Note: the PDK is modified. The flow below ran on ASAP7 with modified .lib files, in which the cells' delays, pin capacitances and power were randomly rescaled. The results are therefore not those of the original ASAP7. The other PDK files (.lef, .gds, wire RC) are unchanged.

--- config.mk ---
export PLATFORM = asap7
export DESIGN_NAME = obi_spi_master
export DESIGN_NICKNAME = d
export VERILOG_FILES = /design/src/rtl/obi_spi_master.sv
export SDC_FILE = /design/constraint.sdc
export NUM_CORES = 1
export LEC_CHECK = 0
export ABC_AREA = 1
export BC_NLDM_LIB_FILES = /design/modified/asap7sc7p5t_AO_RVT_FF_nldm_211120.lib /design/modified/asap7sc7p5t_INVBUF_RVT_FF_nldm_220122.lib /design/modified/asap7sc7p5t_OA_RVT_FF_nldm_211120.lib /design/modified/asap7sc7p5t_SIMPLE_RVT_FF_nldm_211120.lib /design/modified/asap7sc7p5t_SEQ_RVT_FF_nldm_220123.lib
export BUFFER_PORTS_ARGS = -buffer_cell BUFx2_ASAP7_75t_R
export CAP_MARGIN = 40
export CORE_UTILIZATION = 53
export CORNER = BC
export DETAILED_ROUTE_END_ITERATION = 12
export PLACE_DENSITY = 0.82
export SYNTH_ARGS = -nofsm -noshare
export SYNTH_HDL_FRONTEND = slang
export SYNTH_SLANG_ARGS = --single-unit
--- constraint.sdc ---
# times in ps, capacitances in fF
create_clock -name clk_i -period 500 [get_ports clk_i]
set_input_delay 50 -clock clk_i [delete_from_list [all_inputs] [get_ports clk_i]]
set_output_delay 50 -clock clk_i [all_outputs]
set_load 3 [all_outputs]
--- src/rtl/obi_spi_master.sv ---
// ---------------------------------------------------------------------------
// obi_spi_master
// OBI target that turns register writes into SPI mode-0, MSB-first transfers.
// Four-word register window at BASE_ADDR:
//   0x0 TX     (W)  low XFER_BITS start a transfer; reads return 0
//   0x4 RX     (R)  last received word, zero-extended; reading clears rx_valid
//   0x8 STATUS (R)  bit0 busy, bit1 rx_valid
//   0xC CLKDIV (RW) bits[7:0], SPI half-period = CLKDIV+1 clk cycles
// Addresses outside the window are granted; writes are dropped, reads give 0.
//
// Ports
//   clk_i, rstn_i          clock, asynchronous active-low reset
//   obi_req_i / obi_gnt_o  request / grant (grant stalls TX/CLKDIV writes
//                          while a transfer is running)
//   obi_addr_i, obi_we_i, obi_be_i, obi_wdata_i   request payload
//   obi_rvalid_o, obi_rdata_o                     response, 1 cycle after grant
//   spi_sclk_o, spi_cs_no, spi_mosi_o, spi_miso_i SPI master pins
// ---------------------------------------------------------------------------
module obi_spi_master #(
    parameter int unsigned           ADDR_WIDTH  = 32,
    parameter int unsigned           DATA_WIDTH  = 32,
    parameter int unsigned           XFER_BITS   = 8,
    parameter logic [7:0]            DIV_DEFAULT = 8'd4,
    parameter logic [ADDR_WIDTH-1:0] BASE_ADDR   = '0
) (
    input  logic                    clk_i,
    input  logic                    rstn_i,
    input  logic                    obi_req_i,
    output logic                    obi_gnt_o,
    input  logic [ADDR_WIDTH-1:0]   obi_addr_i,
    input  logic                    obi_we_i,
    input  logic [DATA_WIDTH/8-1:0] obi_be_i,
    input  logic [DATA_WIDTH-1:0]   obi_wdata_i,
    output logic                    obi_rvalid_o,
    output logic [DATA_WIDTH-1:0]   obi_rdata_o,
    output logic                    spi_sclk_o,
    output logic                    spi_cs_no,
    output logic                    spi_mosi_o,
    input  logic                    spi_miso_i
);

    localparam int unsigned BCW = $clog2(XFER_BITS + 1);

    typedef enum logic [1:0] {IDLE, SETUP, HIGH, LOW} state_t;

    state_t                  state_reg, state_next;
    logic [7:0]              cnt_reg;
    logic [7:0]              clkdiv_reg;
    logic [BCW-1:0]          bits_left_reg;
    logic [XFER_BITS-1:0]    tx_sh_reg;
    logic [XFER_BITS-1:0]    rx_sh_reg;
    logic [XFER_BITS-1:0]    rx_reg;
    logic                    rx_valid_reg;
    logic                    sclk_reg;
    logic                    cs_n_reg;
    logic                    mosi_reg;
    logic                    rvalid_reg;
    logic [DATA_WIDTH-1:0]   rdata_reg, rdata_next;

    logic [ADDR_WIDTH-1:0]   offset;
    logic                    in_win;
    logic [3:0]              sel;       // one-hot register select: TX, RX, STATUS, CLKDIV
    logic                    busy;
    logic                    gnt;
    logic                    tx_start;
    logic                    tick;
    logic                    done;
    logic [XFER_BITS-1:0]    tx_shifted;
    logic                    unused_bits;

    // ---------------- address decode ----------------
    assign offset = obi_addr_i - BASE_ADDR;
    assign in_win = (offset[ADDR_WIDTH-1:4] == '0);

    genvar gi;
    generate
        for (gi = 0; gi < 4; gi++) begin : g_sel
            assign sel[gi] = in_win && (offset[3:2] == 2'(gi));
        end
    endgenerate

    // ---------------- OBI handshake ----------------
    assign busy = (state_reg != IDLE);
    // Writes that would disturb a running transfer are stalled, never dropped.
    assign gnt      = obi_req_i && !(busy && obi_we_i && (sel[0] || sel[3]));
    assign tx_start = gnt && obi_we_i && sel[0];

    always_comb begin
        rdata_next = '0;
        if (gnt && !obi_we_i) begin
            if (sel[1]) begin
                rdata_next = DATA_WIDTH'(rx_reg);
            end else if (sel[2]) begin
                rdata_next[1:0] = {rx_valid_reg, busy};
            end else if (sel[3]) begin
                rdata_next[7:0] = clkdiv_reg;
            end
        end
    end

    // ---------------- SPI FSM ----------------
    assign tick       = (cnt_reg == 8'd0);
    assign done       = (state_reg == LOW) && tick && (bits_left_reg == '0);
    assign tx_shifted = tx_sh_reg << 1;

    always_comb begin
        state_next = state_reg;
        case (state_reg)
            IDLE:  if (tx_start) state_next = SETUP;
            SETUP: if (tick)     state_next = HIGH;
            HIGH:  if (tick)     state_next = LOW;
            LOW:   if (tick)     state_next = (bits_left_reg == '0) ? IDLE : HIGH;
            default:             state_next = IDLE;
        endcase
    end

    always_ff @(posedge clk_i or negedge rstn_i) begin
        if (!rstn_i) begin
            state_reg <= IDLE;
        end else begin
            state_reg <= state_next;
        end
    end

    always_ff @(posedge clk_i or negedge rstn_i) begin
        if (!rstn_i) begin
            cnt_reg       <= '0;
            clkdiv_reg    <= DIV_DEFAULT;
            bits_left_reg <= '0;
            tx_sh_reg     <= '0;
            rx_sh_reg     <= '0;
            rx_reg        <= '0;
            rx_valid_reg  <= 1'b0;
            sclk_reg      <= 1'b0;
            cs_n_reg      <= 1'b1;
            mosi_reg      <= 1'b0;
            rvalid_reg    <= 1'b0;
            rdata_reg     <= '0;
        end else begin
            rvalid_reg <= gnt;
            rdata_reg  <= rdata_next;

            // CLKDIV writes only get granted while idle, so the divider is
            // stable for the whole transfer.
            if (gnt && obi_we_i && sel[3]) begin
                clkdiv_reg <= obi_wdata_i[7:0];
            end

            // Every state lasts CLKDIV+1 cycles: reload on each transition.
            if (state_next != state_reg) begin
                cnt_reg <= clkdiv_reg;
            end else if (!tick) begin
                cnt_reg <= cnt_reg - 8'd1;
            end

            if (tx_start) begin
                tx_sh_reg     <= obi_wdata_i[XFER_BITS-1:0];
                mosi_reg      <= obi_wdata_i[XFER_BITS-1];
                bits_left_reg <= BCW'(XFER_BITS);
            end

            // Rising sclk: capture MISO into the separate RX shifter so the
            // TX bits still waiting to go out are not overwritten.
            if ((state_reg != HIGH) && (state_next == HIGH)) begin
                rx_sh_reg <= XFER_BITS'({rx_sh_reg, spi_miso_i});
            end

            // Falling sclk: present the next TX bit.
            if ((state_reg == HIGH) && tick) begin
                tx_sh_reg     <= tx_shifted;
                mosi_reg      <= tx_shifted[XFER_BITS-1];
                bits_left_reg <= bits_left_reg - BCW'(1);
            end

            // Completion sets rx_valid even if an RX read clears it in the
            // same cycle; that read still sees the previous RX word.
            if (done) begin
                rx_reg       <= rx_sh_reg;
                rx_valid_reg <= 1'b1;
            end else if (gnt && !obi_we_i && sel[1]) begin
                rx_valid_reg <= 1'b0;
            end

            sclk_reg <= (state_next == HIGH);
            cs_n_reg <= (state_next == IDLE);
        end
    end

    assign unused_bits = ^{obi_be_i, obi_wdata_i, offset[1:0]};

    assign obi_gnt_o    = gnt;
    assign obi_rvalid_o = rvalid_reg;
    assign obi_rdata_o  = rdata_reg;
    assign spi_sclk_o   = sclk_reg;
    assign spi_cs_no    = cs_n_reg;
    assign spi_mosi_o   = mosi_reg;

endmodule

--- asap7_excerpts/config.mk ---
# Some lines of asap7/config.mk
# A value set with ?= is a default, which the design's own settings replace.
export DONT_USE_CELLS          = *x1p*_ASAP7* *xp*_ASAP7*
export DONT_USE_CELLS          += SDF* ICG*
export PLACE_DENSITY ?= 0.60
export MIN_ROUTING_LAYER       ?= M2
export MIN_CLK_ROUTING_LAYER   ?= M4
export MAX_ROUTING_LAYER       ?= M7
--- asap7_excerpts/tech.lef ---
# Some lines of asap7/lef/asap7_tech_1x_201209.lef
LAYER M2
  TYPE ROUTING ;
  DIRECTION HORIZONTAL ;
  WIDTH 0.018 ;
  PITCH 0.045 0.036 ;
END M2
LAYER M3
  TYPE ROUTING ;
  DIRECTION VERTICAL ;
  PITCH 0.036 ;
  WIDTH 0.018 ;
END M3
LAYER M4
  TYPE ROUTING ;
  DIRECTION HORIZONTAL ;
  PITCH 0.048 ;
  WIDTH 0.024 ;
END M4
LAYER M5
  TYPE ROUTING ;
  DIRECTION VERTICAL ;
  PITCH 0.048 ;
  WIDTH 0.024 ;
END M5
LAYER M6
  TYPE ROUTING ;
  DIRECTION HORIZONTAL ;
  PITCH 0.064 ;
  WIDTH 0.032 ;
END M6
LAYER M7
  TYPE ROUTING ;
  DIRECTION VERTICAL ;
  PITCH 0.064 ;
  WIDTH 0.032 ;
  TYPE ROUTING ;
  DIRECTION VERTICAL ;
END M7
# Some lines of asap7/lef/asap7sc7p5t_28_R_1x_220121a.lef
SITE asap7sc7p5t
  CLASS CORE ;
  SIZE 0.054 BY 0.270 ;
END asap7sc7p5t
--- asap7_excerpts/setRC.tcl ---
# Some lines of asap7/setRC.tcl
# Resistance in kohm and capacitance in fF, per um of wire. Final timing uses extracted values instead.
set_layer_rc -layer M2 -resistance 4.62311E-02 -capacitance 1.84542E-01
set_layer_rc -layer M3 -resistance 3.63251E-02 -capacitance 1.53955E-01
set_layer_rc -layer M4 -resistance 2.03083E-02 -capacitance 1.89434E-01
set_layer_rc -layer M5 -resistance 1.93005E-02 -capacitance 1.71593E-01
set_layer_rc -layer M6 -resistance 1.18619E-02 -capacitance 1.76146E-01
set_layer_rc -layer M7 -resistance 1.25311E-02 -capacitance 1.47030E-01
set_wire_rc -signal -resistance 3.23151E-02 -capacitance 1.73323E-01
set_wire_rc -clock -resistance 5.13971E-02 -capacitance 1.44549E-01
--- asap7_excerpts/modified/cells.lib ---
/* Modified .lib (not the original ASAP7 values) */
/* Excerpt of the modified library that the flow read. It holds, for a selection of cell families,
   the type with the most total area after synthesis (run 1). It also covers part of the worst setup
   path after layout (run 1). Delay tables are given for some arcs of that path, cut to the rows and
   columns near its slews and loads. The other tables are samples, cut to their first index points.
   Units and nominal conditions, the same in each file, are given once. Other cells, attributes and
   tables are omitted. */
/* /design/modified/asap7sc7p5t_AO_RVT_FF_nldm_211120.lib (modified) */
library (asap7sc7p5t_AO_RVT_FF_nldm_211120) {
  delay_model : table_lookup;
  capacitive_load_unit (1,ff);
  leakage_power_unit : "1pW";
  time_unit : "1ps";
  voltage_unit : "1V";
  nom_voltage : 0.77;
  lu_table_template (delay_template_7x7_x1) {
    variable_1 : input_net_transition;
    variable_2 : total_output_net_capacitance;
  }
  power_lut_template (power_template_7x7_x1) {
    variable_1 : input_transition_time;
    variable_2 : total_output_net_capacitance;
  }
  cell (AO21x1_ASAP7_75t_R) {
    area : 0.08748;
    leakage_power () {
      value : 54.13;
    }
    pin (Y) {
      direction : output;
      function : "(A1 * A2) + (B)";
      timing () {
        related_pin : "A1";
        timing_sense : positive_unate;
        timing_type : combinational;
        cell_rise (delay_template_7x7_x1) {
          index_1 ("5, 10, 20");
          index_2 ("0.72, 1.44");
          values ( \
            "20.058, 23.7582", \
            "21.4862, 25.1925", \
            "23.8508, 27.6249" \
          );
        }
      }
      internal_power () {
        related_pin : "B";
        when : "(!A1 * !A2)";
        rise_power (power_template_7x7_x1) {
          index_1 ("5, 10, 20");
          index_2 ("0.72, 1.44, 2.88");
          values ( \
            "0.184353, 0.193026, 0.200547", \
            "0.175501, 0.182638, 0.190423", \
            "0.170318, 0.176787, 0.185009" \
          );
        }
      }
    }
    pin (A1) {
      direction : input;
      capacitance : 0.76881;
    }
    pin (A2) {
      direction : input;
      capacitance : 0.786375;
    }
    pin (B) {
      direction : input;
      capacitance : 0.786734;
    }
  }
}
/* /design/modified/asap7sc7p5t_INVBUF_RVT_FF_nldm_220122.lib (modified) */
library (asap7sc7p5t_INVBUF_RVT_FF_nldm_211120) {
  lu_table_template (delay_template_7x7_x1) {
    variable_1 : input_net_transition;
    variable_2 : total_output_net_capacitance;
  }
  cell (BUFx2_ASAP7_75t_R) {
    area : 0.0729;
    leakage_power () {
      value : 40.0102;
    }
    pin (Y) {
      direction : output;
      function : "A";
      timing () {
        related_pin : "A";
        timing_sense : positive_unate;
        timing_type : combinational;
        cell_rise (delay_template_7x7_x1) {
          index_1 ("5, 10");
          index_2 ("1.44, 2.88");
          values ( \
            "20.7895, 24.5362", \
            "23.2875, 27.0247" \
          );
        }
      }
    }
    pin (A) {
      direction : input;
      capacitance : 0.767466;
    }
  }
  cell (INVx1_ASAP7_75t_R) {
    area : 0.04374;
    leakage_power () {
      value : 12.3942;
    }
    pin (Y) {
      direction : output;
      function : "!A";
      timing () {
        related_pin : "A";
        timing_sense : negative_unate;
        timing_type : combinational;
        cell_rise (delay_template_7x7_x1) {
          index_1 ("5, 10, 20");
          index_2 ("0.72, 1.44, 2.88");
          values ( \
            "7.56765, 10.4451, 16.0797", \
            "9.72121, 12.8954, 18.5047", \
            "12.7689, 16.9853, 23.6292" \
          );
        }
      }
    }
    pin (A) {
      direction : input;
      capacitance : 0.717902;
    }
  }
}
/* /design/modified/asap7sc7p5t_OA_RVT_FF_nldm_211120.lib (modified) */
library (asap7sc7p5t_OA_RVT_FF_nldm_211120) {
  lu_table_template (delay_template_7x7_x1) {
    variable_1 : input_net_transition;
    variable_2 : total_output_net_capacitance;
  }
  cell (OA21x2_ASAP7_75t_R) {
    area : 0.10206;
    pin (Y) {
      direction : output;
      function : "(A1 * B) + (A2 * B)";
      timing () {
        related_pin : "A1";
        timing_sense : positive_unate;
        timing_type : combinational;
        cell_rise (delay_template_7x7_x1) {
          index_1 ("80, 160");
          index_2 ("1.44, 2.88");
          values ( \
            "41.0198, 44.6436", \
            "50.738, 54.6617" \
          );
        }
      }
    }
    pin (A1) {
      direction : input;
      capacitance : 0.77913;
    }
    pin (A2) {
      direction : input;
      capacitance : 0.817097;
    }
    pin (B) {
      direction : input;
      capacitance : 0.801764;
    }
  }
  cell (OAI21x1_ASAP7_75t_R) {
    area : 0.11664;
    leakage_power () {
      value : 57.692;
    }
    pin (Y) {
      direction : output;
      function : "(!A1 * !A2) + (!B)";
    }
    pin (A1) {
      direction : input;
      capacitance : 1.5614;
    }
    pin (A2) {
      direction : input;
      capacitance : 1.35944;
    }
    pin (B) {
      direction : input;
      capacitance : 1.7374;
    }
  }
}
/* /design/modified/asap7sc7p5t_SIMPLE_RVT_FF_nldm_211120.lib (modified) */
library (asap7sc7p5t_SIMPLE_RVT_FF_nldm_250407) {
  lu_table_template (delay_template_7x7) {
    variable_1 : input_net_transition;
    variable_2 : total_output_net_capacitance;
  }
  power_lut_template (power_template_7x7) {
    variable_1 : input_transition_time;
    variable_2 : total_output_net_capacitance;
  }
  cell (AND2x2_ASAP7_75t_R) {
    area : 0.08748;
    cell_leakage_power : 60.3171;
    leakage_power () {
      value : 60.3171;
    }
    pin (Y) {
      direction : output;
      function : "(A * B)";
      internal_power () {
        related_pin : "B";
        rise_power (power_template_7x7) {
          index_1 ("5, 10, 20");
          index_2 ("1.44, 2.88, 5.76");
          values ( \
            "0.895085, 0.924975, 0.953744", \
            "0.88155, 0.907677, 0.939357", \
            "0.864517, 0.880677, 0.914612" \
          );
        }
      }
    }
    pin (A) {
      direction : input;
      capacitance : 0.650356;
    }
    pin (B) {
      direction : input;
      capacitance : 0.663563;
    }
  }
  cell (AND3x4_ASAP7_75t_R) {
    area : 0.20412;
    pin (Y) {
      direction : output;
      function : "(A * B * C)";
      timing () {
        related_pin : "C";
        timing_sense : positive_unate;
        timing_type : combinational;
        cell_fall (delay_template_7x7) {
          index_1 ("40, 80");
          index_2 ("5.76, 11.52");
          values ( \
            "37.605, 42.2244", \
            "48.3127, 53.1571" \
          );
        }
      }
    }
    pin (A) {
      direction : input;
      capacitance : 1.24805;
    }
    pin (B) {
      direction : input;
      capacitance : 1.19682;
    }
    pin (C) {
      direction : input;
      capacitance : 1.23762;
    }
  }
  cell (NAND2x2_ASAP7_75t_R) {
    area : 0.1458;
    pin (Y) {
      direction : output;
      function : "(!A) + (!B)";
      timing () {
        related_pin : "B";
        timing_sense : negative_unate;
        timing_type : combinational;
        cell_rise (delay_template_7x7) {
          index_1 ("20, 40, 80");
          index_2 ("5.76, 11.52, 23.04, 46.08");
          values ( \
            "18.4631, 26.7438, 43.0516, 75.4207", \
            "24.3252, 34.0308, 50.4176, 82.8493", \
            "32.7256, 45.4799, 65.0311, 97.8536" \
          );
        }
      }
    }
    pin (A) {
      direction : input;
      capacitance : 2.60287;
    }
    pin (B) {
      direction : input;
      capacitance : 2.75498;
    }
  }
  cell (NAND3x1_ASAP7_75t_R) {
    area : 0.16038;
    cell_leakage_power : 50.215;
    leakage_power () {
      value : 50.215;
    }
    pin (Y) {
      direction : output;
      function : "(!A) + (!B) + (!C)";
    }
    pin (A) {
      direction : input;
      capacitance : 1.76164;
    }
    pin (B) {
      direction : input;
      capacitance : 1.71363;
    }
    pin (C) {
      direction : input;
      capacitance : 1.65343;
    }
  }
  cell (NOR2x1_ASAP7_75t_R) {
    area : 0.08748;
    cell_leakage_power : 20.6428;
    leakage_power () {
      value : 20.6428;
    }
    pin (Y) {
      direction : output;
      function : "(!A * !B)";
      timing () {
        related_pin : "A";
        timing_sense : negative_unate;
        timing_type : combinational;
        cell_rise (delay_template_7x7) {
          index_1 ("5, 10, 20");
          index_2 ("0.72, 1.44, 2.88");
          values ( \
            "11.6695, 14.9185, 21.2731", \
            "13.7656, 17.1183, 23.5047", \
            "16.4661, 20.4634, 27.5597" \
          );
        }
      }
    }
    pin (A) {
      direction : input;
      capacitance : 1.48164;
    }
    pin (B) {
      direction : input;
      capacitance : 1.5017;
    }
  }
  cell (TIEHIx1_ASAP7_75t_R) {
    area : 0.04374;
    cell_leakage_power : 0.596744;
    leakage_power () {
      value : 0.596744;
    }
    pin (H) {
      direction : output;
      function : "1";
    }
  }
  cell (XNOR2x2_ASAP7_75t_R) {
    area : 0.16038;
    cell_leakage_power : 72.5516;
    leakage_power () {
      value : 72.5516;
    }
    pin (Y) {
      direction : output;
      function : "(A * B) + (!A * !B)";
      timing () {
        related_pin : "A";
        timing_sense : non_unate;
        timing_type : combinational;
        cell_rise (delay_template_7x7) {
          index_1 ("5, 10");
          index_2 ("1.44, 2.88, 5.76");
          values ( \
            "30.6882, 34.044, 40.0688", \
            "32.3982, 35.762, 41.7807" \
          );
        }
      }
    }
    pin (A) {
      direction : input;
      capacitance : 1.10388;
    }
    pin (B) {
      direction : input;
      capacitance : 1.03463;
    }
  }
}
/* /design/modified/asap7sc7p5t_SEQ_RVT_FF_nldm_220123.lib (modified) */
library (asap7sc7p5t_SEQ_RVT_FF_nldm_220123) {
  lu_table_template (delay_template_7x7) {
    variable_1 : input_net_transition;
    variable_2 : total_output_net_capacitance;
  }
  power_lut_template (passive_power_template_7x1) {
    variable_1 : input_transition_time;
  }
  cell (DFFASRHQNx1_ASAP7_75t_R) {
    area : 0.37908;
    leakage_power () {
      value : 125.843;
    }
    pin (QN) {
      direction : output;
      function : "IQN";
      timing () {
        related_pin : "CLK";
        timing_sense : non_unate;
        timing_type : rising_edge;
        cell_fall (delay_template_7x7) {
          index_1 ("20, 40, 80");
          index_2 ("2.88, 5.76, 11.52, 23.04");
          values ( \
            "74.0937, 88.0585, 110.581, 150.751", \
            "80.0932, 94.0693, 116.605, 156.825", \
            "88.0853, 102.055, 124.615, 164.858" \
          );
        }
      }
    }
    pin (CLK) {
      direction : input;
      capacitance : 0.613845;
      internal_power () {
        when : "(!D * !RESETN * !SETN * !QN)";
        rise_power (passive_power_template_7x1) {
          index_1 ("5, 10");
          values ( \
            "0.471645, 0.464821" \
          );
        }
      }
    }
    pin (D) {
      direction : input;
      capacitance : 0.760583;
    }
    pin (RESETN) {
      direction : input;
      capacitance : 0.979549;
    }
    pin (SETN) {
      direction : input;
      capacitance : 1.42064;
    }
    ff (IQN,IQNN) {
      clear : "!SETN";
      clocked_on : "CLK";
      next_state : "!D";
      preset : "!RESETN";
    }
  }
}
The following results are with the modified .lib, not the original.
; ---- Word-level counts from Yosys, hierarchy flattened
; Cells that the tools add are included.
[totals]
reg_bits = 58
input_bits = 73
output_inout_bits = 37
elab_cells = 74
[op_classes]
addsub = 2
eq_ne = 10
muxes = 21
n_reduce_logical = 28
[ops]
columns = op, count
row1 = 8-bit 2-to-1 mux, 5
row2 = 28-bit zero test, 1
row3 = 1-bit logical AND, 16
row4 = 7-bit 2-to-1 mux, 2
row5 = 2-bit 2-to-1 mux, 6
row6 = 2-bit == test (second input constant), 5
row7 = 8-bit zero test, 1
row8 = 4-bit 2-to-1 mux, 2
row9 = 2-bit one-hot mux with 4 select lines, 1
row10 = 8-bit by 1-bit subtractor with 8-bit output (second input constant), 1
row11 = 2-bit zero test, 3
row12 = 6-bit 2-to-1 mux, 1
row13 = 2-bit nonzero test, 3
row14 = 2-bit by 1-bit == test with 1-bit output (second input constant), 2
row15 = 4-bit zero test, 1
row16 = 1-bit 2-to-1 mux, 4
row17 = 4-bit by 1-bit subtractor with 4-bit output (second input constant), 1
row18 = 1-bit zero test, 2
row19 = 2-bit by 1-bit inequality test with 1-bit output (second input constant), 1
row20 = 2-bit inequality test, 1
row21 = 2-bit inequality test (second input constant), 1
row22 = 1-bit logical OR, 1

; ---- Logic depth before layout (Yosys ltp)
; Gate-level depths: netlist (run 1).
[logic_depth]
ltp_word = 12
depth_mapped = 13
mapped_depth_nobuf = 13

; ---- Least setup slack after synthesis (run 1)
; No wires, ideal clock.
[synth_path]
path_type = register to register
from = register cnt_reg[1]
to = register bits_left_reg[0]
setup_time_ps = 21.8
t_arrival_ps = 372.4
required_time_ps = 478.2
slack_ps = 105.8
stages_incl_launch_ff = 12
path_buffers = 1
period_less_slack_ps = 394.2
path_cell_list = DFFASRHQNx1 -> AND3x4 -> AND3x4 -> AND2x4 -> AND3x4 -> INVx11 -> NAND2x2 -> AND2x4 -> OAI21x1 -> NAND2x2 -> BUFx12f -> OA21x2
[synth_via]
elab_chain_len = 3
word_cells_on_any_way = 4
cone_classes = 1 x mux / 3 x reduce/logical
[synth_rtl]
columns = element, line
row1 = "start, declared", 47  ; logic [7:0] cnt_reg;
row2 = "start signal, assigned", 151  ; cnt_reg <= clkdiv_reg;
row3 = "start signal, assigned", 153  ; cnt_reg <= cnt_reg - 8'd1;
row4 = 8-bit zero test *, 102  ; assign tick = (cnt_reg == 8'd0);
row5 = 1-bit logical AND *, 169  ; if ((state_reg == HIGH) && tick) begin
row6 = 4-bit 2-to-1 mux or 2-bit nonzero test (tied branches), --
row7 = "end signal, assigned", 159  ; bits_left_reg <= BCW'(XFER_BITS);
row8 = "end signal, assigned", 172  ; bits_left_reg <= bits_left_reg - BCW'(1);
row9 = "end, declared", 49  ; logic [BCW-1:0] bits_left_reg;
; Every way passes the cells marked *; elsewhere a longest branch is shown, timed or not.
; A chain may end at the register's enable or synchronous reset.

; ---- Worst setup path after layout (run 1)
[layout_path]
from = register cnt_reg[0]
to = register bits_left_reg[0]
; Same word-level chain as after synthesis.

; ---- Cells and area after synthesis (run 1), for the excerpt's cell types
[synth_cells_by_type]
columns = lib_cell, count, area_um2
row1 = DFFASRHQNx1, 58, 21.987
row2 = AND2x2, 50, 4.374
row3 = AO21x1, 36, 3.149
row4 = NAND3x1, 19, 3.047
row5 = NOR2x1, 28, 2.449
row6 = INVx1, 50, 2.187
row7 = OAI21x1, 17, 1.983
row8 = BUFx2, 26, 1.895
row9 = AND3x4, 3, 0.612
row10 = NAND2x2, 4, 0.583
row11 = XNOR2x2, 1, 0.160
row12 = OA21x2, 1, 0.102
row13 = TIEHIx1, 1, 0.044
row14 = types not in the excerpt (12), 52, 5.642
row15 = total, 346, 48.216

; ---- Cell delays on the worst setup path of the routed design (run 1)
; Extracted parasitics: loads include the wires, and delays are computed at the effective capacitance, not at the whole load.
[layout_launch]
path_type = register to register
launch_clk_at_ps = 82.6
[layout_path_arcs]
columns = lib_cell, pins, edge_in_out, wire_delay_in_ps, input_transition_ps, fanout, load_cap_fF, arc_delay_ps
row1 = DFFASRHQNx1, CLK -> QN, rise -> fall, 0.0, 41.2, 5, 5.82, 94.4
row2 = AND3x4, C -> Y, fall -> fall, 0.2, 60.5, 5, 6.69, 43.5
row3 = AND3x4, A -> Y, fall -> fall, 1.0, 17.0, 3, 4.57, 24.5
row4 = AND2x4, A -> Y, fall -> fall, 0.3, 13.4, 4, 5.12, 20.4
row5 = AND3x4, A -> Y, fall -> fall, 0.6, 12.6, 5, 13.07, 28.8
row6 = NAND2x2, B -> Y, fall -> rise, 2.0, 26.0, 19, 23.32, 44.0
row7 = AND2x4, B -> Y, rise -> rise, 0.5, 84.4, 3, 4.43, 30.1
row8 = OAI21x1, B -> Y, rise -> fall, 0.3, 13.7, 5, 7.87, 32.1
row9 = NAND2x2, B -> Y, fall -> rise, 0.6, 58.7, 12, 21.13, 51.4
row10 = OA21x2, A1 -> Y, rise -> rise, 1.3, 94.8, 1, 1.07, 41.8
[layout_path_end]
t_arrival_ps = 500.7
required_time_ps = 561.8
slack_ps = 61.2

The following results are with the modified .lib, not the original.
==> out/summary.md, run 1 <==
Outcome
• finished, final reports clean — run status

Routing
• 4 — first-pass iteration count of the detailed router
• 103 — Initial DRC Count
• 832 um — Detailed Route WL
• 0 — ANT nets after route
• 3246 — vias
• 0 — DRC viols
• 5.88 — post-detailed-route via-to-cell ratio
• 1.51 um — average wire length per cell after detail routing

Synth
• 0.139 um2 — Post-Syn Area per Cell
• 25 — number of distinct library cells after synthesis
• 0% — synthesized-area fraction occupied by adder cells
• simple AND/OR/NAND/NOR gates — combinational family with the most area after synthesis
• 0.665% — synthesized-area fraction occupied by xor and xnor cells
• 13.9% — area fraction in compound gates after synthesis
• DFFASRHQNx1_ASAP7_75t_R — area leader, netlist
• 58 — post-synthesis sequential element count
• 346 — Post-Synthesis Cells
• 45.6% — fraction of post-synthesis cell area in the top cell type by area
• 48.2 um2 — post-synth design cell area
• 29.5% — synthesized-area fraction occupied by and/or/nand/nor cells
• DFFASRHQNx1_ASAP7_75t_R 46%, AND2x2_ASAP7_75t_R 9.1%, AO21x1_ASAP7_75t_R 6.5%, NAND3x1_ASAP7_75t_R 6.3%, NOR2x1_ASAP7_75t_R 5.1% — main area contributors after synthesis
• 1 — total number of yosys warnings
• 45.6% — sequential fraction of the synthesis area

Finish
• 21.6% — layout overhead on the synthesized area
• 58.6 um2 — total non-filler cell area in the finished layout
• 0 — antenna diode instance count
• 550 — number of nets at the end of the flow
• 552 — filler-free cell count of the finished design
• 65.3% — final core occ
• 30.7% — fraction of layout cells with a size suffix above 1

Clocking
• 44 ps — clock edge transition at the registers on the reported setup and hold paths
• 58 — sinks on the clock net
• 0 — number of gates resized after CTS
• BUFx2_ASAP7_75t_R — clk root buf
• 3 — CTS H-Tree Depth
• built — clock tree from TritonCTS
• 11 — CTS hold repair buffers
• 9 — total clock buffers created by CTS
• 84 ps — Clock Latency Late Sink
• 0 — post-CTS setup repair buffer count
• 2 — CTS Buffer Depth

Power
• 18.0 nW — Static Leak
• 6320 nW/um2 — areal power density over the cells
• 2160 uV — Peak VDD IR

Placed design
• 525 — Cell Count Post-Placement
• 55.5 um2 — standard cell area after detailed placement
• 660 um — DPL Wire Length
• 74.6 ps — pre-CTS setup slack
• 0.540 — final weighted congestion in routability-driven placement
• 55 — count of port buffers added during placement

GRT
• 1420 um — first-pass GRT wire length
• 28 — maximum number of pins on one net before global-route repair
• 0 — Congestion Overflow GR
• 8.19% — overall fraction of global-route tracks in use
• 3119 — vias in the first global route

Floorplanning
• 53.7% — starting density of the core
• 11.5 um — vertical die dimension
• 11.5 um — Die W
• 133 um2 — DIE AREA
• 35 — standard-cell row count
• 110 — io pins
• 89.8 um2 — placeable core region

STA
• 45.5% — worst slew margin relative to its limit
• 0 — max-slew violations
• 2.28 GHz — fmax
• 0 — final-report hold violation count
• false — RSZ-0062 raised after global routing
• 439 ps — time the final worst path needs with I/O delays and setup
• 7.94 ps — worst-case clock skew
• 174 ps — slew at the pin closest to its max-slew limit
• 61.2 ps — worst-case setup margin in the final layout
• 0 — setup violation total in the final timing report
• 0 ps — total negative slack for setup checks
• 87.8% — post-route fraction of the period consumed by the critical path

Worst setup path
• 61 ps — slack of the worst reg-to-reg path
• cnt_reg[0] — origin of the worst setup path
• register to register — WS Path Type
• bits_left_reg[0] — critical path endpoint
• 9 — depth of the most critical reg-to-reg path
• bits_left_reg[0] — Reg2Reg Capture Point
• 94 ps — Crit path largest cell delay
• cnt_reg[0] — worst reg2reg startpoint
• register — element type at the critical path end
• 0 — count of buffer and inverter cells on the critical path
• AND3x4_ASAP7_75t_R — cell type with the highest occurrence count on the critical path
• 19 — highest fanout seen on the critical path
• AND3x4 -> AND3x4 -> AND2x4 -> AND3x4 -> NAND2x2 -> AND2x4 -> OAI21x1 -> NAND2x2 -> OA21x2 — CP cell instances
• register — kind of start point of the critical path
• 9 — number of gates on the worst path with buffers counted
• 501 ps — critical path data arrival time
• simple AND/OR/NAND/NOR gates — kind of cell adding the most delay to the critical path
• 562 ps — worst path required time
• DFFASRHQNx1_ASAP7_75t_R — slowest CP cell

Min path
• primary input to register — class of the most critical hold timing path

Flow run
• 0 — number of violations of the max-capacitance limit

==> cells in the mapped netlist <==
library cell              n
TIELOx1_ASAP7_75t_R       1
OA21x2_ASAP7_75t_R        1
NAND2x1_ASAP7_75t_R      19
BUFx3_ASAP7_75t_R         1
DFFASRHQNx1_ASAP7_75t_R  58
XNOR2x2_ASAP7_75t_R       1
AND3x1_ASAP7_75t_R       12
AND3x4_ASAP7_75t_R        3
AO21x1_ASAP7_75t_R       36
XOR2x2_ASAP7_75t_R        1
OAI22x1_ASAP7_75t_R       1
BUFx2_ASAP7_75t_R        26
NAND3x1_ASAP7_75t_R      19
NAND2x2_ASAP7_75t_R       4
AND2x4_ASAP7_75t_R        3
AO221x1_ASAP7_75t_R       2
INVx11_ASAP7_75t_R        1
INVx1_ASAP7_75t_R        50
AND2x2_ASAP7_75t_R       50
TIEHIx1_ASAP7_75t_R       1
BUFx12f_ASAP7_75t_R       2
AOI21x1_ASAP7_75t_R       3
AO32x1_ASAP7_75t_R        6
OAI21x1_ASAP7_75t_R      17
NOR2x1_ASAP7_75t_R       28
==> area by class of cell <==
class / count / area [um2]
Inverter: 51 / 2.38
Clock inverter: 1 / 0.0437
Tap cell: 70 / 2.04
Clock buffer: 15 / 2.26
Multi-Input combinational cell: 206 / 21.3
Fill cell: 469 / 31.2
Tie cell: 82 / 3.59
Timing Repair Buffer: 69 / 5.07
Sequential cell: 58 / 22.0
==> worst min path at each step <==
stage,cells after the start,from,to
finish,3,obi_req_i,obi_rvalid_o
global route,3,obi_req_i,obi_rvalid_o
CTS,3,obi_req_i,obi_rvalid_o
detailed placement,1,rx_valid_reg,rx_valid_reg
global placement,1,rx_valid_reg,rx_valid_reg
floorplan,0,rstn_i,clkdiv_reg[2]
==> kinds of logic (layout without fill, tap and decap cells) <==
family / Yosys count / after routing
AOI/OAI and AO/OA: 66 / 66
xor gates and xnor gates: 2 / 2
buffers and inverters: 80 / 136
DFF: 58 / 58
other: 2 / 82
and+or+nand+nor: 138 / 138
==> report_power, final <==
part / switching (mW) / internal [mW] / leakage (nW)
Combinational: 0.0223 / 0.0104 / 13.0
Clock: 0.0781 / 0.105 / 0.921
Sequential: 0.0000508 / 0.155 / 4.15
==> layer usage <==
layer / wire length [um] / up-vias / track usage [%]
M1: - / 1256 / -
M3: 413 / 222 / 16.6
M6: 0 / 0 / 0
M4: 97 / 51 / 3.35
M5: 38 / 0 / 3.50
M2: 282 / 1717 / 16.8
M7: 0 / - / 0
==> placed cells by master, fill, tap and decap left out <==
| master | count |
|---|---|
| BUFx2_ASAP7_75t_R | 75 |
| DFFASRHQNx1_ASAP7_75t_R | 58 |
| TIEHIx1_ASAP7_75t_R | 58 |
| INVx1_ASAP7_75t_R | 51 |
| AND2x2_ASAP7_75t_R | 50 |
| AO21x1_ASAP7_75t_R | 36 |
| NOR2x1_ASAP7_75t_R | 28 |
| TIELOx1_ASAP7_75t_R | 24 |
| NAND2x1_ASAP7_75t_R | 19 |
| NAND3x1_ASAP7_75t_R | 19 |
| OAI21x1_ASAP7_75t_R | 17 |
| AND3x1_ASAP7_75t_R | 12 |
| AO32x1_ASAP7_75t_R | 6 |
| BUFx12_ASAP7_75t_R | 5 |
| NAND2x2_ASAP7_75t_R | 4 |
| AOI21x1_ASAP7_75t_R | 3 |
| AND3x4_ASAP7_75t_R | 3 |
| AND2x4_ASAP7_75t_R | 3 |
| BUFx3_ASAP7_75t_R | 3 |
| AO221x1_ASAP7_75t_R | 2 |
| INVx11_ASAP7_75t_R | 1 |
| XOR2x2_ASAP7_75t_R | 1 |
| OAI22x1_ASAP7_75t_R | 1 |
| OA21x2_ASAP7_75t_R | 1 |
| XNOR2x2_ASAP7_75t_R | 1 |
| BUFx24_ASAP7_75t_R | 1 |
==> tightest hold or removal path: cells and delay by family <==
kind            cells  cell delay, ps
buf+inv             2              37
compound gates      1              23
==> metrics by stage <==
stage	hold slack, ps	power [mW]
floorplan	12.6	0.180
global placement	58.7	0.190
detailed placement	59.1	0.190
CTS	0.834	0.372
global route	0.957	0.379
finish	3.76	0.371
Power figures use the tool's default switching activity.
==> run 2, diff against run 1 <==
--- a/config.mk
+++ b/config.mk
@@ -5,7 +5,6 @@
 export SDC_FILE = /design/constraint.sdc
 export NUM_CORES = 1
 export LEC_CHECK = 0
-export ABC_AREA = 1
 export BC_NLDM_LIB_FILES = /design/modified/asap7sc7p5t_AO_RVT_FF_nldm_211120.lib /design/modified/asap7sc7p5t_INVBUF_RVT_FF_nldm_220122.lib /design/modified/asap7sc7p5t_OA_RVT_FF_nldm_211120.lib /design/modified/asap7sc7p5t_SIMPLE_RVT_FF_nldm_211120.lib /design/modified/asap7sc7p5t_SEQ_RVT_FF_nldm_220123.lib
 export BUFFER_PORTS_ARGS = -buffer_cell BUFx2_ASAP7_75t_R
 export CAP_MARGIN = 40
The following results are with the modified .lib, not the original.
==> run 2 against run 1 <==
  * Die area decreased by 2.6%
  * Count of clock-buffer cells in the layout shrank 3
  * Final area down 3.4%
  * Routed wire length grew 10%
  * Sequential share of layout area rose by 1.3 points
  * Register-to-register slack improved by 3 ps
  * Synthesized area is 3.1% lower
  * Sequential cell count stayed put
  * Global-route usage increased by 0.50 points
  * Critical path type unchanged
  * Largest power group unchanged
  * Highest routed layer unchanged
==> out/summary.md, run 2 <==
Outcome
• finished, final reports clean — run status

Clocking
• built — clock tree from TritonCTS
• 3 — CTS H-Tree Depth, unchanged
• BUFx2_ASAP7_75t_R — clk root buf
• 87 ps — Clock Latency Late Sink, +3 ps
• 46 ps — clock edge transition at the registers on the reported setup and hold paths, +2 ps
• 2 — CTS Buffer Depth, unchanged
• 9 — total clock buffers created by CTS, unchanged
• 58 — sinks on the clock net, unchanged
• 0 — number of gates resized after CTS, unchanged

STA
• false — RSZ-0062 raised after global routing
• 436 ps — time the final worst path needs with I/O delays and setup, -3.22 ps
• 87.1% — post-route fraction of the period consumed by the critical path, -0.64 points
• 0 — max-slew violations, unchanged
• 8.05 ps — worst-case clock skew, +0.106 ps
• 0 — final-report hold violation count, unchanged
• 210 ps — slew at the pin closest to its max-slew limit, +35.1 ps
• 0 ps — total negative slack for setup checks, unchanged
• 0 — setup violation total in the final timing report, unchanged
• 34.5% — worst slew margin relative to its limit, -11 points
• 2.30 GHz — fmax, +0.74%
• 3.22 ps — worst hold slack after final layout, -0.541 ps

Finish
• 0 — antenna diode instance count, unchanged
• 80 x BUFx2_ASAP7_75t_R, 58 x DFFASRHQNx1_ASAP7_75t_R, 58 x TIEHIx1_ASAP7_75t_R — commonest cells after routing, fill and taps aside
• 35.8% — fraction of layout cells with a size suffix above 1, +5.1 points
• 441 — fill count, -6.0%
• 21.2% — layout overhead on the synthesized area
• 22.0 um2 — Reg area, unchanged
• BUFx2_ASAP7_75t_R — most frequent standard cell in the layout excluding fill and tap cells
• 515 — number of nets at the end of the flow, -6.4%
• 56.7 um2 — total non-filler cell area in the finished layout, -3.4%
• 20.0 um2 — combined area of the multi-input logic cells, -5.7%

Synth
• 46.7 um2 — post-synth design cell area, -3.1%
• 47.1% — fraction of post-synthesis cell area in the top cell type by area, +1.5 points
• 33 — number of distinct library cells after synthesis, +32%
• 58 x DFFASRHQNx1_ASAP7_75t_R, 39 x INVx1_ASAP7_75t_R, 27 x BUFx2_ASAP7_75t_R, 21 x AND2x2_ASAP7_75t_R — leading post-synthesis cells by instance count
• 1 — total number of yosys warnings, unchanged
• 58 — post-synthesis sequential element count, unchanged
• DFFASRHQNx1_ASAP7_75t_R — cell with the most instances after synthesis
• DFFASRHQNx1_ASAP7_75t_R 47%, AOI21x1_ASAP7_75t_R 5.0%, OA21x2_ASAP7_75t_R 4.4%, BUFx2_ASAP7_75t_R 4.2%, OA211x2_ASAP7_75t_R 4.0% — main area contributors after synthesis
• DFFASRHQNx1_ASAP7_75t_R — area leader, netlist
• DFFASRHQNx1_ASAP7_75t_R — Post-synth top flop
• 100% — share of flip-flops with an asynchronous set or reset after synthesis, unchanged
• 0.148 um2 — Post-Syn Area per Cell, +6.5%
• 315 — Post-Synthesis Cells, -9.0%
• 47.1% — sequential fraction of the synthesis area, +1.5 points

Placed design
• 682 um — DPL Wire Length, +3.4%
• 53.6 um2 — standard cell area after detailed placement, -3.5%
• 55 — count of port buffers added during placement, unchanged
• 0.563 — final weighted congestion in routability-driven placement, +4.2%

Routing
• 3375 — vias, +4.0%
• 6.55 — post-detailed-route via-to-cell ratio, +11%
• 0 — DRC viols, unchanged
• 2 — first-pass iteration count of the detailed router, -2
• 42 — Initial DRC Count, -59%
• 0 — ANT nets after route, unchanged
• 1.78 um — average wire length per cell after detail routing, +18%
• 915 um — Detailed Route WL, +10%

GRT
• 3140 — vias in the first global route, +0.67%
• 35 — maximum number of pins on one net before global-route repair, +25%
• 8.69% — overall fraction of global-route tracks in use, +0.50 points
• 1410 um — first-pass GRT wire length, -0.99%
• 0 — Congestion Overflow GR, unchanged

Floorplanning
• 11.4 um — vertical die dimension, -1.3%
• 34 — standard-cell row count, -2.9%
• 130 um2 — DIE AREA, -2.6%
• 85.8 um2 — placeable core region, -4.5%
• 54.5% — starting density of the core, +0.80 points
• 110 — io pins, unchanged
• 11.4 um — Die W, -1.3%

Worst setup path
• 64 ps — slack of the worst reg-to-reg path, +3 ps
• state_reg[1] — worst reg2reg startpoint
• 21 — highest fanout seen on the critical path, +2
• 565 ps — worst path required time, +3 ps
• state_reg[1] — origin of the worst setup path
• register to register — WS Path Type
• register — kind of start point of the critical path
• 501 ps — critical path data arrival time, about the same
• register — element type at the critical path end

Power
• 6070 nW/um2 — areal power density over the cells, -3.9%
• 16.1 nW — Static Leak, -11%
• 2170 uV — Peak VDD IR, +0.28%
• 0.344 mW — total power, -7.2%

Min path
• primary input to register — class of the most critical hold timing path
• obi_wdata_i[1] — hold path startpoint

Flow run
• 0 — number of violations of the max-capacitance limit, unchanged

## run 2: changes by cell type in the layout (fill, tap and decap cells not counted), moves of 17 or more
cell,before,now
AO21x1_ASAP7_75t_R,36,4
AOI21x1_ASAP7_75t_R,3,20
AND2x2_ASAP7_75t_R,50,21
NOR2x1_ASAP7_75t_R,28,7
NAND3x1_ASAP7_75t_R,19,2
OA21x2_ASAP7_75t_R,1,20
## run 2: critical path: stages, from the launching register on
cell and delay, ps:
DFFASRHQNx1_ASAP7_75t_R 92, NAND2x1_ASAP7_75t_R 23, OR5x1_ASAP7_75t_R 105, NOR2x1_ASAP7_75t_R 117, AO221x1_ASAP7_75t_R 67
## run 2: area by class of cell
cell class / count / area share, %
Clock inverter: 4 / 0.669
Timing Repair Buffer: 73 / 9.55
Tie cell: 82 / 6.33
Sequential cell: 58 / 38.8
Tap cell: 68 / 3.50
Clock buffer: 12 / 2.75
Inverter: 39 / 3.01
Multi-Input combinational cell: 179 / 35.4
## run 2: where the power goes
part | leakage [nW] | internal (mW) | switching (mW)
logic | 11.3 | 0.00930 | 0.0207
clock network | 0.712 | 0.0770 | 0.0855
registers | 4.09 | 0.151 | 0.0000441
total | 16.1 | 0.238 | 0.106
## run 2: stage by stage
stage / instances / util [%] / setup WS, ps
2_1_floorplan: 395 / - / 180
3_3_place_gp: 483 / 62.4 / 88.9
3_5_place_dp: 483 / 62.4 / 81.1
4_1_cts: 510 / 65.6 / 70.8
5_1_grt: 515 / 66.1 / 54.9
6_report: 515 / 66.1 / 64.4
## run 2: worst paths after layout
check                      cells after the start             end
setup / recovery                               4    tx_sh_reg[6]
hold / removal                                 3   clkdiv_reg[1]
setup reg to reg                               4    tx_sh_reg[6]
hold reg to reg                                1  obi_rdata_o[6]
max in group asynchronous                      3    rx_sh_reg[1]
min in group asynchronous                      2    rx_sh_reg[6]
## run 2: logic make-up after synthesis
family          share of synthesized area [%]
compound gates                           24.0
xor+xnor                                 2.40
buf+inv                                  9.86
flops                                    47.1
other cells                             0.187
simple gates                             16.5
## run 2: repair_timing
| action | CTS | global route |
|---|---|---|
| endpoints found under the hold margin | 42 | 5 |
| setup buffers | 0 | 0 |
| hold buffers | 11 | 5 |
## run 2: metal layers
metal / routed length, um / part of all wire, % / global-route usage (%) / vias to the layer above
M7: 0 / 0 / 0 / -
M6: 0 / 0 / 0 / 0
M5: 61 / 6.7 / 3.84 / 0
M4: 114 / 12 / 3.16 / 66
M3: 454 / 50 / 17.4 / 279
M2: 284 / 31 / 18.4 / 1788
M1: - / - / - / 1242
==> run 3, diff against run 2 <==
--- a/config.mk
+++ b/config.mk
@@ -8,10 +8,12 @@
 export BC_NLDM_LIB_FILES = /design/modified/asap7sc7p5t_AO_RVT_FF_nldm_211120.lib /design/modified/asap7sc7p5t_INVBUF_RVT_FF_nldm_220122.lib /design/modified/asap7sc7p5t_OA_RVT_FF_nldm_211120.lib /design/modified/asap7sc7p5t_SIMPLE_RVT_FF_nldm_211120.lib /design/modified/asap7sc7p5t_SEQ_RVT_FF_nldm_220123.lib
 export BUFFER_PORTS_ARGS = -buffer_cell BUFx2_ASAP7_75t_R
 export CAP_MARGIN = 40
-export CORE_UTILIZATION = 53
+export CELL_PAD_IN_SITES_DETAIL_PLACEMENT = 1
+export CELL_PAD_IN_SITES_GLOBAL_PLACEMENT = 2
+export CORE_UTILIZATION = 34
 export CORNER = BC
 export DETAILED_ROUTE_END_ITERATION = 12
-export PLACE_DENSITY = 0.82
+export PLACE_DENSITY_LB_ADDON = 0.1
 export SYNTH_ARGS = -nofsm -noshare
 export SYNTH_HDL_FRONTEND = slang
 export SYNTH_SLANG_ARGS = --single-unit
The following results are with the modified .lib, not the original.
==> run 3 against run 2 <==
  * Final cell count increased by 2.5%
  * Largest cell class unchanged
  * Count of clock-buffer cells in the layout decreased by 2
  * Highest routed layer unchanged
  * Clock power decreased by 24%
  * Sequential share of layout area increased by 0.19 points
==> out/summary.md, run 3 (synthesized netlist as in run 2, its figures left out) <==
Floorplanning
• 34.5% — starting density of the core, -20 points
• 188 um2 — DIE AREA, +45%
• 110 — io pins, unchanged
• 43 — standard-cell row count, +26%
• 13.7 um — vertical die dimension, +20%
• 135 um2 — placeable core region, +58%
• 13.7 um — Die W, +20%

STA
• 0 ps — total negative slack for setup checks, unchanged
• 0 — setup violation total in the final timing report, unchanged
• 411 ps — time the final worst path needs with I/O delays and setup, -25.1 ps
• 0 — final-report hold violation count, unchanged
• 82.1% — post-route fraction of the period consumed by the critical path, -5.0 points
• 0 — max-slew violations, unchanged
• 89.5 ps — worst-case setup margin in the final layout, +25.1 ps
• 4.81 ps — worst-case clock skew, -3.24 ps
• 206 ps — slew at the pin closest to its max-slew limit, -3.10 ps
• false — RSZ-0062 raised after global routing
• 2.44 GHz — fmax, +6.1%
• 35.5% — worst slew margin relative to its limit, +0.97 points

Worst setup path
• 5 — depth of the most critical reg-to-reg path, +1
• 13 — highest fanout seen on the critical path, -38%
• register — element type at the critical path end
• 565 ps — worst path required time, about the same
• rx_sh_reg[0] — Reg2Reg Capture Point
• register — kind of start point of the critical path
• cnt_reg[0] — worst reg2reg startpoint
• 475 ps — critical path data arrival time, -26 ps
• NOR3x1_ASAP7_75t_R — slowest CP cell
• register to register — WS Path Type
• 109 ps — Crit path largest cell delay, -8 ps
• AND4x1 -> NAND3x1 -> NOR3x1 -> NOR2x1 -> AO21x1 — CP cell instances
• 89 ps — slack of the worst reg-to-reg path, +25 ps

Finish
• 848 — fill count, +92%
• 0 — antenna diode instance count, unchanged
• 66 x BUFx2_ASAP7_75t_R, 58 x DFFASRHQNx1_ASAP7_75t_R, 58 x TIEHIx1_ASAP7_75t_R — commonest cells after routing, fill and taps aside
• BUFx2_ASAP7_75t_R — most frequent standard cell in the layout excluding fill and tap cells
• 22.0 um2 — Reg area, unchanged
• 20.0 um2 — combined area of the multi-input logic cells, unchanged
• 511 — number of nets at the end of the flow, -0.78%
• 34.4% — fraction of layout cells with a size suffix above 1, -1.4 points
• 20.7% — layout overhead on the synthesized area

Routing
• 3 — first-pass iteration count of the detailed router, +1
• 3268 — vias, -3.2%
• 6.19 — post-detailed-route via-to-cell ratio, -5.6%
• 0 — ANT nets after route, unchanged
• 75 — Initial DRC Count, +79%
• 1040 um — Detailed Route WL, +14%
• 1.97 um — average wire length per cell after detail routing, +11%
• 0 — DRC viols, unchanged

GRT
• 1660 um — first-pass GRT wire length, +18%
• 6.98% — overall fraction of global-route tracks in use, -1.7 points
• 33 — maximum number of pins on one net before global-route repair, -5.7%
• 0 — Congestion Overflow GR, unchanged
• 3156 — vias in the first global route, +0.51%

Placed design
• 94.2 ps — pre-CTS setup slack, +13.2 ps
• 55 — count of port buffers added during placement, unchanged
• 777 um — DPL Wire Length, +14%
• 0.547 — final weighted congestion in routability-driven placement, -2.7%

Clocking
• 83 ps — Clock Latency Late Sink, -4 ps
• BUFx4_ASAP7_75t_R — clk root buf
• 2 — CTS Buffer Depth, unchanged
• 0 — number of gates resized after CTS, unchanged
• 58 — sinks on the clock net, unchanged
• 3 — CTS H-Tree Depth, unchanged
• built — clock tree from TritonCTS
• 27 ps — clock edge transition at the registers on the reported setup and hold paths, -19 ps
• 9 — total clock buffers created by CTS, unchanged

Power
• 1860 uV — Peak VDD IR, -14%
• 5400 nW/um2 — areal power density over the cells, -11%
• 15.8 nW — Static Leak, -1.8%

Min path
• clkdiv_reg[0] — WHS Endpoint
• obi_wdata_i[0] — hold path startpoint
• 3 — Hold Path Depth, unchanged
• primary input to register — class of the most critical hold timing path

Flow run
• 0 — number of violations of the max-capacitance limit, unchanged

Outcome
• finished, final reports clean — run status

## run 3: metal layers
layer / global-route usage, % / wire length [um]
M5: 2.13 / 25
M4: 3.52 / 90
M2: 15.9 / 456
M7: 0 / 0
M3: 12.8 / 467
M6: 0 / 0
## run 3: power by group
group          internal, mW  leakage [nW]  total, mW  switching [mW]
clock                0.0497         0.459      0.124          0.0747
combinational       0.00883          11.2     0.0291          0.0202
sequential            0.151          4.09      0.151       0.0000472
total                 0.210          15.8      0.305          0.0950
## run 3: metrics by stage
step,instances,utilization (%),total power [mW],cell area [um2],hold WS (ps)
after global placement,502,40.0,0.183,54.2,60.0
after floorplan,395,-,0.174,50.2,12.6
after global routing,528,41.6,0.316,56.4,4.64
after CTS,527,41.6,0.308,56.3,0.606
final,528,41.6,0.305,56.4,9.75
after detailed placement,502,40.0,0.183,54.2,60.7
## run 3: worst max-delay path by stage
| stage | startpoint | to | slack (ps) | cells after the start |
|---|---|---|---|---|
| 2_1_floorplan | cnt_reg[4] | rx_sh_reg[0] | 180 | 5 |
| 3_3_place_gp | cnt_reg[0] | rx_sh_reg[0] | 95 | 5 |
| 3_5_place_dp | cnt_reg[0] | rx_sh_reg[0] | 94 | 5 |
| 4_1_cts | cnt_reg[0] | rx_sh_reg[0] | 89 | 5 |
| 5_1_grt | cnt_reg[0] | rx_sh_reg[0] | 76 | 5 |
| 6_report | cnt_reg[0] | rx_sh_reg[0] | 89 | 5 |
## run 3: layout make-up
| type | instances | area share [%] |
|---|---|---|
| timing repair buffer | 69 | 9.10 |
| clock inverter | 5 | 0.569 |
| multi-input combinational | 179 | 35.6 |
| inverter | 39 | 3.03 |
| tie | 82 | 6.36 |
| clock buffer | 10 | 1.94 |
| tap | 86 | 4.45 |
| sequential | 58 | 39.0 |
## run 3: timing repair
item | in CTS | in global routing
hold buffers | 10 | 1
setup buffers | 0 | 0
setup endpoints to repair | 0 | 0
hold endpoints to repair | 18 | 5
## run 3: critical path, delay by kind of cell (launching register included)
| family | cells | cell delay [ps] |
|---|---|---|
| AND/OR/NAND/NOR | 4 | 267 |
| flip-flops | 1 | 85 |
| AO/OA/AOI/OAI | 1 | 30 |
